## config.mk

```make
export PLATFORM = ihp-sg13g2
export DESIGN_NAME = demux_1to2_router
export DESIGN_NICKNAME = d
export VERILOG_FILES = /design/src/rtl/demux_1to2_router.sv
export SDC_FILE = /design/constraint.sdc
export NUM_CORES = 1
export LEC_CHECK = 0
export ABC_CLOCK_PERIOD_IN_PS = 1900
export BUFFER_PORTS_ARGS = -buffer_cell sg13g2_buf_1
export CORE_UTILIZATION = 54
export CTS_CLUSTER_SIZE = 7
export DETAILED_ROUTE_END_ITERATION = 7
export PLACE_DENSITY = 0.95
export SYNTH_ARGS = -nofsm -noshare
export SYNTH_HDL_FRONTEND = slang
export SYNTH_SLANG_ARGS = --single-unit
```

## constraint.sdc

```tcl
create_clock -name clk -period 1.9 [get_ports clk]
set_input_delay 0.38 -clock clk [delete_from_list [all_inputs] [get_ports clk]]
set_output_delay 0.38 -clock clk [all_outputs]
set_load 0.01 [all_outputs]
```

## src/rtl/demux_1to2_router.sv

```systemverilog
// Packet router: steers whole valid/ready packets to y0 or y1 (header-directed or round-robin) through a one-entry output register.
// Latency 1 cycle; in_ready follows the ready of the held beat's output, so streaming has no bubbles and a stalled output stalls the input.
module demux_1to2_router #(
    parameter int WIDTH = 8,
    parameter int CNT_W = 8
) (
    input  logic             clk,
    input  logic             rst,
    input  logic [WIDTH-1:0] in_data,
    input  logic             in_valid,
    input  logic             in_last,
    input  logic             in_dest,
    input  logic             mode,
    output logic             in_ready,
    output logic [WIDTH-1:0] y0_data,
    output logic             y0_valid,
    output logic             y0_last,
    input  logic             y0_ready,
    output logic [WIDTH-1:0] y1_data,
    output logic             y1_valid,
    output logic             y1_last,
    input  logic             y1_ready,
    output logic             sel,
    output logic             busy,
    output logic [CNT_W-1:0] pkt_cnt0,
    output logic [CNT_W-1:0] pkt_cnt1
);

    typedef enum logic {IDLE = 1'b0, ROUTE = 1'b1} state_t;

    typedef struct packed {
        logic [WIDTH-1:0] dat;
        logic             last;
        logic             dest;
        logic             vld;
    } hold_t;

    state_t           state_q, state_d;
    hold_t            hold_q, hold_d;
    logic             sel_q, sel_d;
    logic             rr_next_q, rr_next_d;
    logic             rr_pkt_q, rr_pkt_d;
    logic [CNT_W-1:0] cnt0_q, cnt0_d;
    logic [CNT_W-1:0] cnt1_q, cnt1_d;

    logic hold_rdy;
    logic deliver;
    logic accept;
    logic route;
    logic pkt_rr;

    assign hold_rdy = hold_q.dest ? y1_ready : y0_ready;
    assign deliver  = hold_q.vld & hold_rdy;
    assign in_ready = ~hold_q.vld | hold_rdy;
    assign accept   = in_valid & in_ready;

    // Route and round-robin origin are taken from the inputs only on a packet's first beat.
    assign route  = (state_q == IDLE) ? (mode ? rr_next_q : in_dest) : sel_q;
    assign pkt_rr = (state_q == IDLE) ? mode : rr_pkt_q;

    always_comb begin
        state_d   = state_q;
        hold_d    = hold_q;
        sel_d     = sel_q;
        rr_next_d = rr_next_q;
        rr_pkt_d  = rr_pkt_q;
        cnt0_d    = cnt0_q;
        cnt1_d    = cnt1_q;

        if (deliver) begin
            hold_d.vld = 1'b0;
            if (hold_q.last) begin
                if (hold_q.dest) cnt1_d = cnt1_q + CNT_W'(1);
                else             cnt0_d = cnt0_q + CNT_W'(1);
            end
        end

        if (accept) begin
            hold_d.dat  = in_data;
            hold_d.last = in_last;
            hold_d.dest = route;
            hold_d.vld  = 1'b1;
            if (state_q == IDLE) begin
                sel_d    = route;
                rr_pkt_d = mode;
            end
            if (in_last) begin
                state_d = IDLE;
                if (pkt_rr) rr_next_d = ~rr_next_q;
            end else begin
                state_d = ROUTE;
            end
        end
    end

    always_ff @(posedge clk) begin
        if (rst) begin
            state_q   <= IDLE;
            hold_q    <= '0;
            sel_q     <= 1'b0;
            rr_next_q <= 1'b0;
            rr_pkt_q  <= 1'b0;
            cnt0_q    <= '0;
            cnt1_q    <= '0;
        end else begin
            state_q   <= state_d;
            hold_q    <= hold_d;
            sel_q     <= sel_d;
            rr_next_q <= rr_next_d;
            rr_pkt_q  <= rr_pkt_d;
            cnt0_q    <= cnt0_d;
            cnt1_q    <= cnt1_d;
        end
    end

    assign y0_valid = hold_q.vld & ~hold_q.dest;
    assign y1_valid = hold_q.vld &  hold_q.dest;
    assign y0_data  = y0_valid ? hold_q.dat : '0;
    assign y1_data  = y1_valid ? hold_q.dat : '0;
    assign y0_last  = y0_valid & hold_q.last;
    assign y1_last  = y1_valid & hold_q.last;
    assign sel      = sel_q;
    assign busy     = (state_q == ROUTE) | hold_q.vld;
    assign pkt_cnt0 = cnt0_q;
    assign pkt_cnt1 = cnt1_q;

endmodule

```

==> results.md, run 1 <==
* Outcome: finished clean
* Top post-synthesis cells by count: 31 x dfrbpq_1, 21 x nor2_1, 19 x and2_1
* WL per Instance at 19.9 um
* DRC Markers at 0
* Post-CTS Resized at 0
* Seq/Total Area, Yosys at 51.4%
* CTS tree: done
* Max Clk Rate at 665 MHz
* Vias at 1257
* Die W at 109 um
* Max-fanout violation count at 0
* Critical path type: reg -> out
* RSZ-0062 raised after global routing: false
* Vias in the first global route at 1306
* Clk_skew at 0.00380 ns
* Hold Path Class: reg -> reg
* LEAKAGE at 118 nW
* Final hold vios at 0
* Fin nets at 280
* Port bufs at 54
* Setup bufs post-CTS at 0
* Top-count cell post-synth: dfrbpq_1
* Area fraction of the dominant cell type after synthesis at 51.4%
* Clock buffer depth at 2
* Routability Congestion at 0.533
* Io pins at between 50 and 60
* Synth cell types at 26
* Starting density of the core at 56.0%
* Final Cycle Share at about four fifths
* Hold-fix buffers at CTS at 0
* Max cap viols at 0
* Tapcells at 0
* CP startpoint: hold_q[0]
* First-pass GRT wire length at just over 8000 um
* Routed WL at 5230 um
* Antenna violations before repair at 0
* Share of cells above drive strength 1 at 7.60%
* DR iter-0 viols at 66
* Post-Route Utilization at a little over two thirds
* H-tree depth at 3
* Die Height at 109 um
* DIE AREA at 11900 um^2
* 1st-pass router iterations at 4
* Row count at 19
* Core area at between 5000 and 6000 um^2
* Routed Antenna Nets at 0
* Worst-skew pair later-pin latency at approximately 0.21 ns
* CP required at 1.52 ns
* Number of synthesized register bits at 31
* Mean Syn Cell Area at ~18 um^2
* Mapped Cells at 166
* Min Tclk post-route at between 1.5 and 2 ns
* Ant diodes at 0
* Post-Syn Area at 2950 um^2
* DR vias/cell at 4.78
* Clock-pin slew on the worst setup and hold paths at ~0.04 ns
* VDD IR max at about 0.0039 V
* Predominant post-synthesis flop cell: dfrbpq_1
* Synth area leader: dfrbpq_1
* CP Launch Type: flip-flop
* Worst Path Arrival at ~1.1 ns
* Global Route Usage Sum at around 6.4%
* Clock Sinks at 31
* HPWL after DPL at approximately 4300 um
* Max-slew violations at 0
* FF-to-FF Start: hold_q[1]
* Area Overhead vs Synth at 24.5%
* Power per cell area at 363 nW/um^2
* Setup_tns at 0 ns
* Grt ovf at 0
* Hold_sp: rr_pkt_q
* Rel. slew slack at 91.2%
* Num CTS Buffers at 9
* Largest net degree at the start of global routing at 9
* Yosys warnings at 1
* CP Capture Type: primary output
* Final setup violation count at 0
* Synth top area cells: dfrbpq_1 51%, and2_1 5.8%, mux2_2 5.4%
* Worst Tran Pin Value at 0.221 ns
* CP max FO at 7
* Clock root cell: buf_4
==> cell usage in the layout (no fill, tap or decap), types with 8 or more instances in the layout <==
cell type,Yosys,final
mux2_2,8,8
dfrbpq_1,31,31
xnor2_1,10,10
inv_1,8,9
buf_1,4,63
nor2b_1,12,12
nor2_1,21,21
buf_4,1,9
and2_1,19,19
tiehi,1,31
==> critical path, cell delays in order, from the launching register on <==
cell and delay, ns:
dfrbpq_1 0.25, inv_1 0.09, nor2_1 0.18, buf_1 0.18, and2_1 0.12, buf_1 0.09
==> layer usage <==
metal / vias to the layer above / share of wire (%) / GRT usage (%) / wire [um]
Metal5: - / 0 / 0 / 0
Metal4: 0 / 0.57 / 0 / 30
Metal3: 8 / 42 / 9.33 / 2180
Metal2: 519 / 58 / 17.3 / 3020
Metal1: 730 / - / - / -
==> cells by family (layout without fill, tap and decap cells) <==
| logic type | count (synthesis) | after routing | synth area share [%] |
|---|---|---|---|
| AO/OA/AOI/OAI | 8 | 8 | 2.46 |
| XOR/XNOR | 16 | 16 | 7.87 |
| buffers and inverters | 14 | 81 | 4.49 |
| flip-flops | 31 | 31 | 51.4 |
| multiplexers | 13 | 13 | 8.48 |
| other | 1 | 31 | 0.246 |
| AND/OR/NAND/NOR | 83 | 83 | 25.0 |
==> registers in the layout, summed over array words and instances (netlist names) <==
name / count
hold_q: 11
pkt_cnt0: 8
pkt_cnt1: 8
rr_next_q: 1
rr_pkt_q: 1
sel: 1
state_q: 1
==> where the power goes <==
part	internal, mW	switching (mW)	total, mW
combinational	0.0485	0.0466	0.0951
clock	0.174	0.145	0.319
sequential	0.906	0.0119	0.918
==> layout make-up <==
| class | instances | area, um^2 |
|---|---|---|
| fillers | 246 | 1600 |
| flip-flops and latches | 31 | 1520 |
| multi-input cells | 120 | 1290 |
| repair buffers | 63 | 457 |
| tie cells | 31 | 225 |
| clock buffers | 9 | 131 |
| inverters | 8 | 43.5 |
| clock inverters | 1 | 5.44 |
==> final timing paths <==
kind	endpoint	slack (ns)	depth (start not counted)
hold reg to reg	rr_pkt_q	0.31	2
setup reg to reg	hold_q[4]	0.64	5
hold / removal	rr_pkt_q	0.31	2
setup / recovery	y1_data[2]	0.40	5
==> per-stage QoR <==
| step | setup WS (ns) | hold WS (ns) | instances | cell area [um^2] | power [mW] |
|---|---|---|---|---|---|
| 5_1_grt | 0.239 | 0.320 | 263 | 3670 | 1.38 |
| 2_1_floorplan | 0.747 | 0.282 | 196 | 3170 | 0.998 |
| 3_3_place_gp | 0.492 | 0.292 | 253 | 3540 | 1.02 |
| 4_1_cts | 0.362 | 0.313 | 263 | 3670 | 1.34 |
| 6_report | 0.395 | 0.308 | 263 | 3670 | 1.33 |
| 3_5_place_dp | 0.470 | 0.301 | 253 | 3540 | 1.02 |
No activity file was read; power rests on OpenSTA's default activity.
==> run 2, diff against run 1 <==
Settings changed: ABC_AREA set to 1, ABC_CLOCK_PERIOD_IN_PS 1900 to 1500, CORE_UTILIZATION 54 to 51, PLACE_DENSITY 0.95 to 0.92.
Clock period 1.9 ns to 1.5 ns, I/O delays scaled along.
==> run 2 against run 1 <==
  * Clock power grew 29%
  * First-iteration DRC count shrank 12%
  * Sequential power rose by 27%
==> results.md, run 2 <==
* Outcome: finished clean
* Largest family of logic cells by synthesized area: simple AND/OR/NAND/NOR gates
* H-tree depth at 3
* Synth cell types at 24
* Fin nets at 307
* Rel. slew slack at 93.0%
* RSZ-0062 raised after global routing: false
* Worst Tran Pin Value at about 0.18 ns
* Clock buffer depth at 2
* R2R depth at 9
* CP Launch Type: flip-flop
* Clock network power share at 24.2%
* Area Overhead vs Synth at 27.3%
* Routed WL at approximately 5500 um
* CP max FO at 7
* Max Clk Rate at between 700 and 800 MHz
* Clock root cell: buf_4
* Mean Syn Cell Area at ~15 um^2
* DIE AREA at 12000 um^2
* Simple-gate area share of the yosys netlist at 28.6%
* 1st-pass router iterations at 4
* Seq/Total Area, Yosys at between 50% and 60%
* Min Hold Slack at around 0.26 ns
* Port bufs at 54
* Io pins at 55
* Die W at around 110 um
* Number of flip-flops in the largest register at 11
* Hold-fix buffers at CTS at 0
* Pwr Total at approximately 1.7 mW
* Most frequent cells in the layout: 65 x buf_1, 31 x dfrbpq_1, 31 x tiehi, 29 x nor2_1, 27 x nand2_1
* Antenna violations before repair at 0
* Sw Share at around 17%
* Global Route Usage Sum at 6.84%
* Synth area leader: dfrbpq_1
* Compound-Gate Fraction of Synth Area at a little over a tenth
* Synth top area cells: dfrbpq_1 54%, nor2_1 7.5%, nand2_1 6.9%
* Starting density of the core at 53.1%
* Yosys warnings at 1
* Row count at 19
* Post-Syn Area at 2820 um^2
* Area fraction of the dominant cell type after synthesis at 53.9%
* Highest-delay cell along the critical path: dfrbpq_1
* Hold Path Cell Cnt at 2
* CP required at around 1.2 ns
* Top post-synthesis cells by count: 31 x dfrbpq_1, 29 x nor2_1, 27 x nand2_1
* Critical-path cell list: inv_1, nor2_1, inv_1, buf_1, nor2_1, buf_1
* Worst Path Arrival at 1.02 ns
* Comb pwr share at about 7.2%
* Clock-pin slew on the worst setup and hold paths at 0.04 ns
* DR vias/cell at 4.89
* Predominant post-synthesis flop cell: dfrbpq_1
* Tapcells at 0
* XOR/XNOR Fraction of Synth Area at 0%
* Routability Congestion at 0.547
* DR iter-0 viols at 58
* Hold Path Class: in -> reg
* Post-CTS Resized at 0
* Number of synthesized register bits at 31
* Setup_tns at 0 ns
* Final hold vios at 0
* Grt ovf at 0
* Routed Antenna Nets at 0
* Post-synthesis mux area share at 0%
* Share of cells above drive strength 1 at 7.24%
* Final setup violation count at 0
* Power per cell area at around 470 nW/um^2
* Max-fanout violation count at 0
* CTS tree: done
* First-pass GRT wire length at 8850 um
* Crit-path max cell delay at 0.22 ns
* Largest net degree at the start of global routing at 9
* Layout fillers at ~270
* Register bank with the most flops: hold_q
* Max cap viols at 0
* CP Capture Type: primary output
* Critical path type: reg -> out
* DRC Markers at 0
* Vias at around 1400
* Clock Sinks at 31
* Commonest non-fill, non-tap cell in the layout: buf_1
* WL per Instance at 18.8 um
* Die Height at approximately 110 um
* Max-slew violations at 0
* Ant diodes at 0
* Top-count cell post-synth: dfrbpq_1
* VDD IR max at between 0.002 and 0.003 V
* Final Cycle Share at 88.2%
* Sequential share of power at 68.6%
* Switch Pwr at 0.283 mW
* Internal power at around 1.4 mW
* Num CTS Buffers at 9
* Clk_skew at 0.00324 ns
* Worst-skew pair later-pin latency at around 0.21 ns
* Mapped Cells at 190
* Core area at roughly 5300 um^2
* Setup bufs post-CTS at 0
* Min Tclk post-route at 1.32 ns
* HPWL after DPL at 4560 um
* LEAKAGE at 121 nW
* Vias in the first global route at between 1000 and 1500
-- run 2: cell count changes after synthesis, sizes merged, moves of 4 or more --
cell and delta:
nor4 -4, o21ai +10, mux2 -13, and2 -18, inv +16, nor3 +4
nand2 +25, xor2 -6, nor2 +11, xnor2 -10, a21oi +15
-- run 2: cell type report --
| class | count | area [um^2] | share of cell area, % |
|---|---|---|---|
| Sequential cell | 31 | 1520 | 42.3 |
| Tie cell | 31 | 225 | 6.27 |
| Clock buffer | 9 | 131 | 3.64 |
| Clock inverter | 1 | 5.44 | 0.152 |
| Multi-Input combinational cell | 129 | 1110 | 30.8 |
| Inverter | 24 | 132 | 3.69 |
| Timing Repair Buffer | 65 | 472 | 13.1 |
-- run 2: power groups by stage --
stage	Sequential, mW	Combinational, mW	Clock (mW)
finish	1.17	0.123	0.411
detailed placement	1.18	0.122	0
global placement	1.18	0.117	0
global route	1.17	0.141	0.460
CTS	1.17	0.123	0.425
floorplan	1.18	0.0822	0
-- run 2: critical path: cells and delay by family (launching register included) --
kind	cells	cell delay [ns]
buffers and inverters	4	0.41
flip-flops	1	0.22
AND/OR/NAND/NOR	2	0.18
-- run 2: metrics by stage --
stage               std cells  setup slack [ns]  area (um^2)  utilization (%)
finish                    290             0.178         3590             67.6
global route              290            0.0182         3590             67.6
CTS                       290             0.152         3590             67.6
detailed placement        280             0.296         3450             65.1
global placement          280             0.370         3450             65.1
floorplan                 220             0.504         3040                -
-- run 2: worst paths after layout --
check           endpoint  slack [ns]       from
max              y0_last        0.18  hold_q[0]
min          pkt_cnt0[2]        0.26        rst
max reg2reg    hold_q[4]        0.35  hold_q[1]
min reg2reg    rr_next_q        0.30  rr_next_q
-- run 2: per-layer routing --
metal / track usage (%) / routed length, um / share of wire [%]
Metal4: 0 / 140 / 2.6
Metal2: 19.1 / 3080 / 57
Metal5: 0 / 0 / 0
Metal3: 9.57 / 2230 / 41
-- run 2: logic make-up (layout without fill, tap and decap cells) --
family,count (synthesis),after routing
AO/OA/AOI/OAI,33,33
buffers and inverters,29,99
flip-flops,31,31
other,1,31
AND/OR/NAND/NOR,96,96
==> run 3, diff against run 2 <==
Settings changed: MAX_ROUTING_LAYER set to Metal4, RECOVER_POWER set to 25.
==> run 3 against run 2 <==
  * Sequential share of layout area stayed put
  * Combinational power hardly changed
  * Sequential cell count stayed put
  * Sequential power hardly changed
  * Clock-buffer cell count stayed put
  * Fmax is 0.40% lower
  * Worst hold slack worse by 0.0010 ns
  * Routed wire length is 0.24% higher
  * Critical path depth stayed put
  * Register-to-register slack hardly changed
  * First-iteration DRC count is 8.6% higher
  * Highest routed layer unchanged
==> results.md, run 3 (synthesized netlist as in run 2, its figures left out) <==
* Comb pwr share at 7.2%
* Share of cells above drive strength 1 at approximately 7.2%
* Clock buffer depth at 2
* VDD IR max at 0.00281 V
* HPWL after DPL at 4560 um
* Max cap viols at 0
* Min Hold Slack at around 0.26 ns
* Row count at 19
* RSZ-0062 raised after global routing: false
* Sw Share at 16.7%
* Power per cell area at 474 nW/um^2
* DRC Markers at 0
* DIE AREA at 12000 um^2
* H-tree depth at 3
* CP required at about 1.2 ns
* Max-slew violations at 0
* WL per Instance at 18.8 um
* 1st-pass router iterations at 4
* Clk_skew at 0.00413 ns
* Number of flip-flops in the largest register at 11
* CP max FO at 7
* Core area at about 5300 um^2
* CTS tree: done
* Final Cycle Share at 88.5%
* Routability Congestion at 0.693
* Starting density of the core at 53.1%
* Worst Path Arrival at 1.03 ns
* Antenna violations before repair at 0
* Sequential share of power at 68.5%
* Commonest non-fill, non-tap cell in the layout: buf_1
* Routed Antenna Nets at 0
* CP Launch Type: flip-flop
* LEAKAGE at between 100 and 150 nW
* Final hold vios at 0
* Worst Tran Pin Value at 0.176 ns
* DR vias/cell at 4.87
* Fin nets at 307
* Vias at roughly 1400
* Max Clk Rate at roughly 750 MHz
* Crit-path max cell delay at roughly 0.22 ns
* Clock root cell: buf_4
* Clock-pin slew on the worst setup and hold paths at about 0.040 ns
* Area Overhead vs Synth at 27.3%
* First-pass GRT wire length at 8870 um
* Tapcells at 0
* Rel. slew slack at 93.0%
* Die W at 109 um
* Outcome: finished clean
* Highest-delay cell along the critical path: dfrbpq_1
* CP Capture Type: primary output
* Setup_tns at 0 ns
* Post-CTS Resized at 0
* Routed WL at 5460 um
* Io pins at 55
* Most frequent cells in the layout: 65 x buf_1, 31 x dfrbpq_1, 31 x tiehi, 29 x nor2_1, 27 x nand2_1
* Port bufs at 54
* Setup bufs post-CTS at 0
* Hold Path Class: in -> reg
* Worst-skew pair later-pin latency at between 0.2 and 0.25 ns
* Die Height at approximately 110 um
* Vias in the first global route at about 1400
* DR iter-0 viols at 63
* Critical-path cell list: inv_1, nor2_1, inv_1, buf_1, nor2_1, buf_1
* Min Tclk post-route at 1.33 ns
* Switch Pwr at 0.284 mW
* Largest net degree at the start of global routing at 9
* Clock Sinks at 31
* Register bank with the most flops: hold_q
* Max-fanout violation count at 0
* Ant diodes at 0
* Critical path type: reg -> out
* Grt ovf at 0
* Hold-fix buffers at CTS at 0
* Internal power at about 1.4 mW
* Final setup violation count at 0
* Num CTS Buffers at 9
* Clock network power share at between 20% and 30%
* Global Route Usage Sum at 9.57%
run 3: cell counts in the layout (fill, tap and decap cells not counted):
Identical to the previous run, type by type.
run 3: worst max-delay path, delay by kind of cell, from the launching register on:
kind          cells  cell delay (ns)
buf+inv           4             0.41
flops             1             0.22
simple gates      2             0.18
run 3: area by class of cell:
| type | instances | area (um^2) |
|---|---|---|
| multi-input combinational | 129 | 1110 |
| timing repair buffer | 65 | 472 |
| tie | 31 | 225 |
| sequential | 31 | 1520 |
| fill | 273 | 1720 |
| clock inverter | 1 | 5.44 |
| clock buffer | 9 | 131 |
| inverter | 24 | 132 |
run 3: per-layer routing:
layer	track usage, %	up-vias	wire [um]
Metal4	0	0	134
Metal1	-	796	-
Metal3	9.57	28	2260
Metal2	19.1	587	3070
Metal5	-	-	0
run 3: path summary, 6_finish.rpt:
check                end  slack [ns]  cells past startpoint       from
max              y0_last        0.17                      6  hold_q[0]
min reg2reg    rr_next_q        0.30                      2  rr_next_q
max reg2reg    hold_q[7]        0.36                      9  hold_q[1]
min          pkt_cnt0[2]        0.26                      2        rst
run 3: per-stage QoR:
stage	area (um^2)	std cells	worst slack [ns]	power (mW)	utilization [%]
2_1_floorplan	3040	220	0.504	1.26	-
3_3_place_gp	3450	280	0.370	1.29	65.1
3_5_place_dp	3450	280	0.296	1.30	65.1
4_1_cts	3590	290	0.152	1.71	67.6
5_1_grt	3590	290	0.0182	1.77	67.6
6_report	3590	290	0.172	1.70	67.6
run 3: power by group through the flow:
stage | registers (mW) | clock network, mW | logic (mW)
floorplan | 1.18 | 0 | 0.0822
finish | 1.17 | 0.413 | 0.123
global placement | 1.18 | 0 | 0.117
CTS | 1.17 | 0.425 | 0.123
global route | 1.17 | 0.460 | 0.141
detailed placement | 1.18 | 0 | 0.122
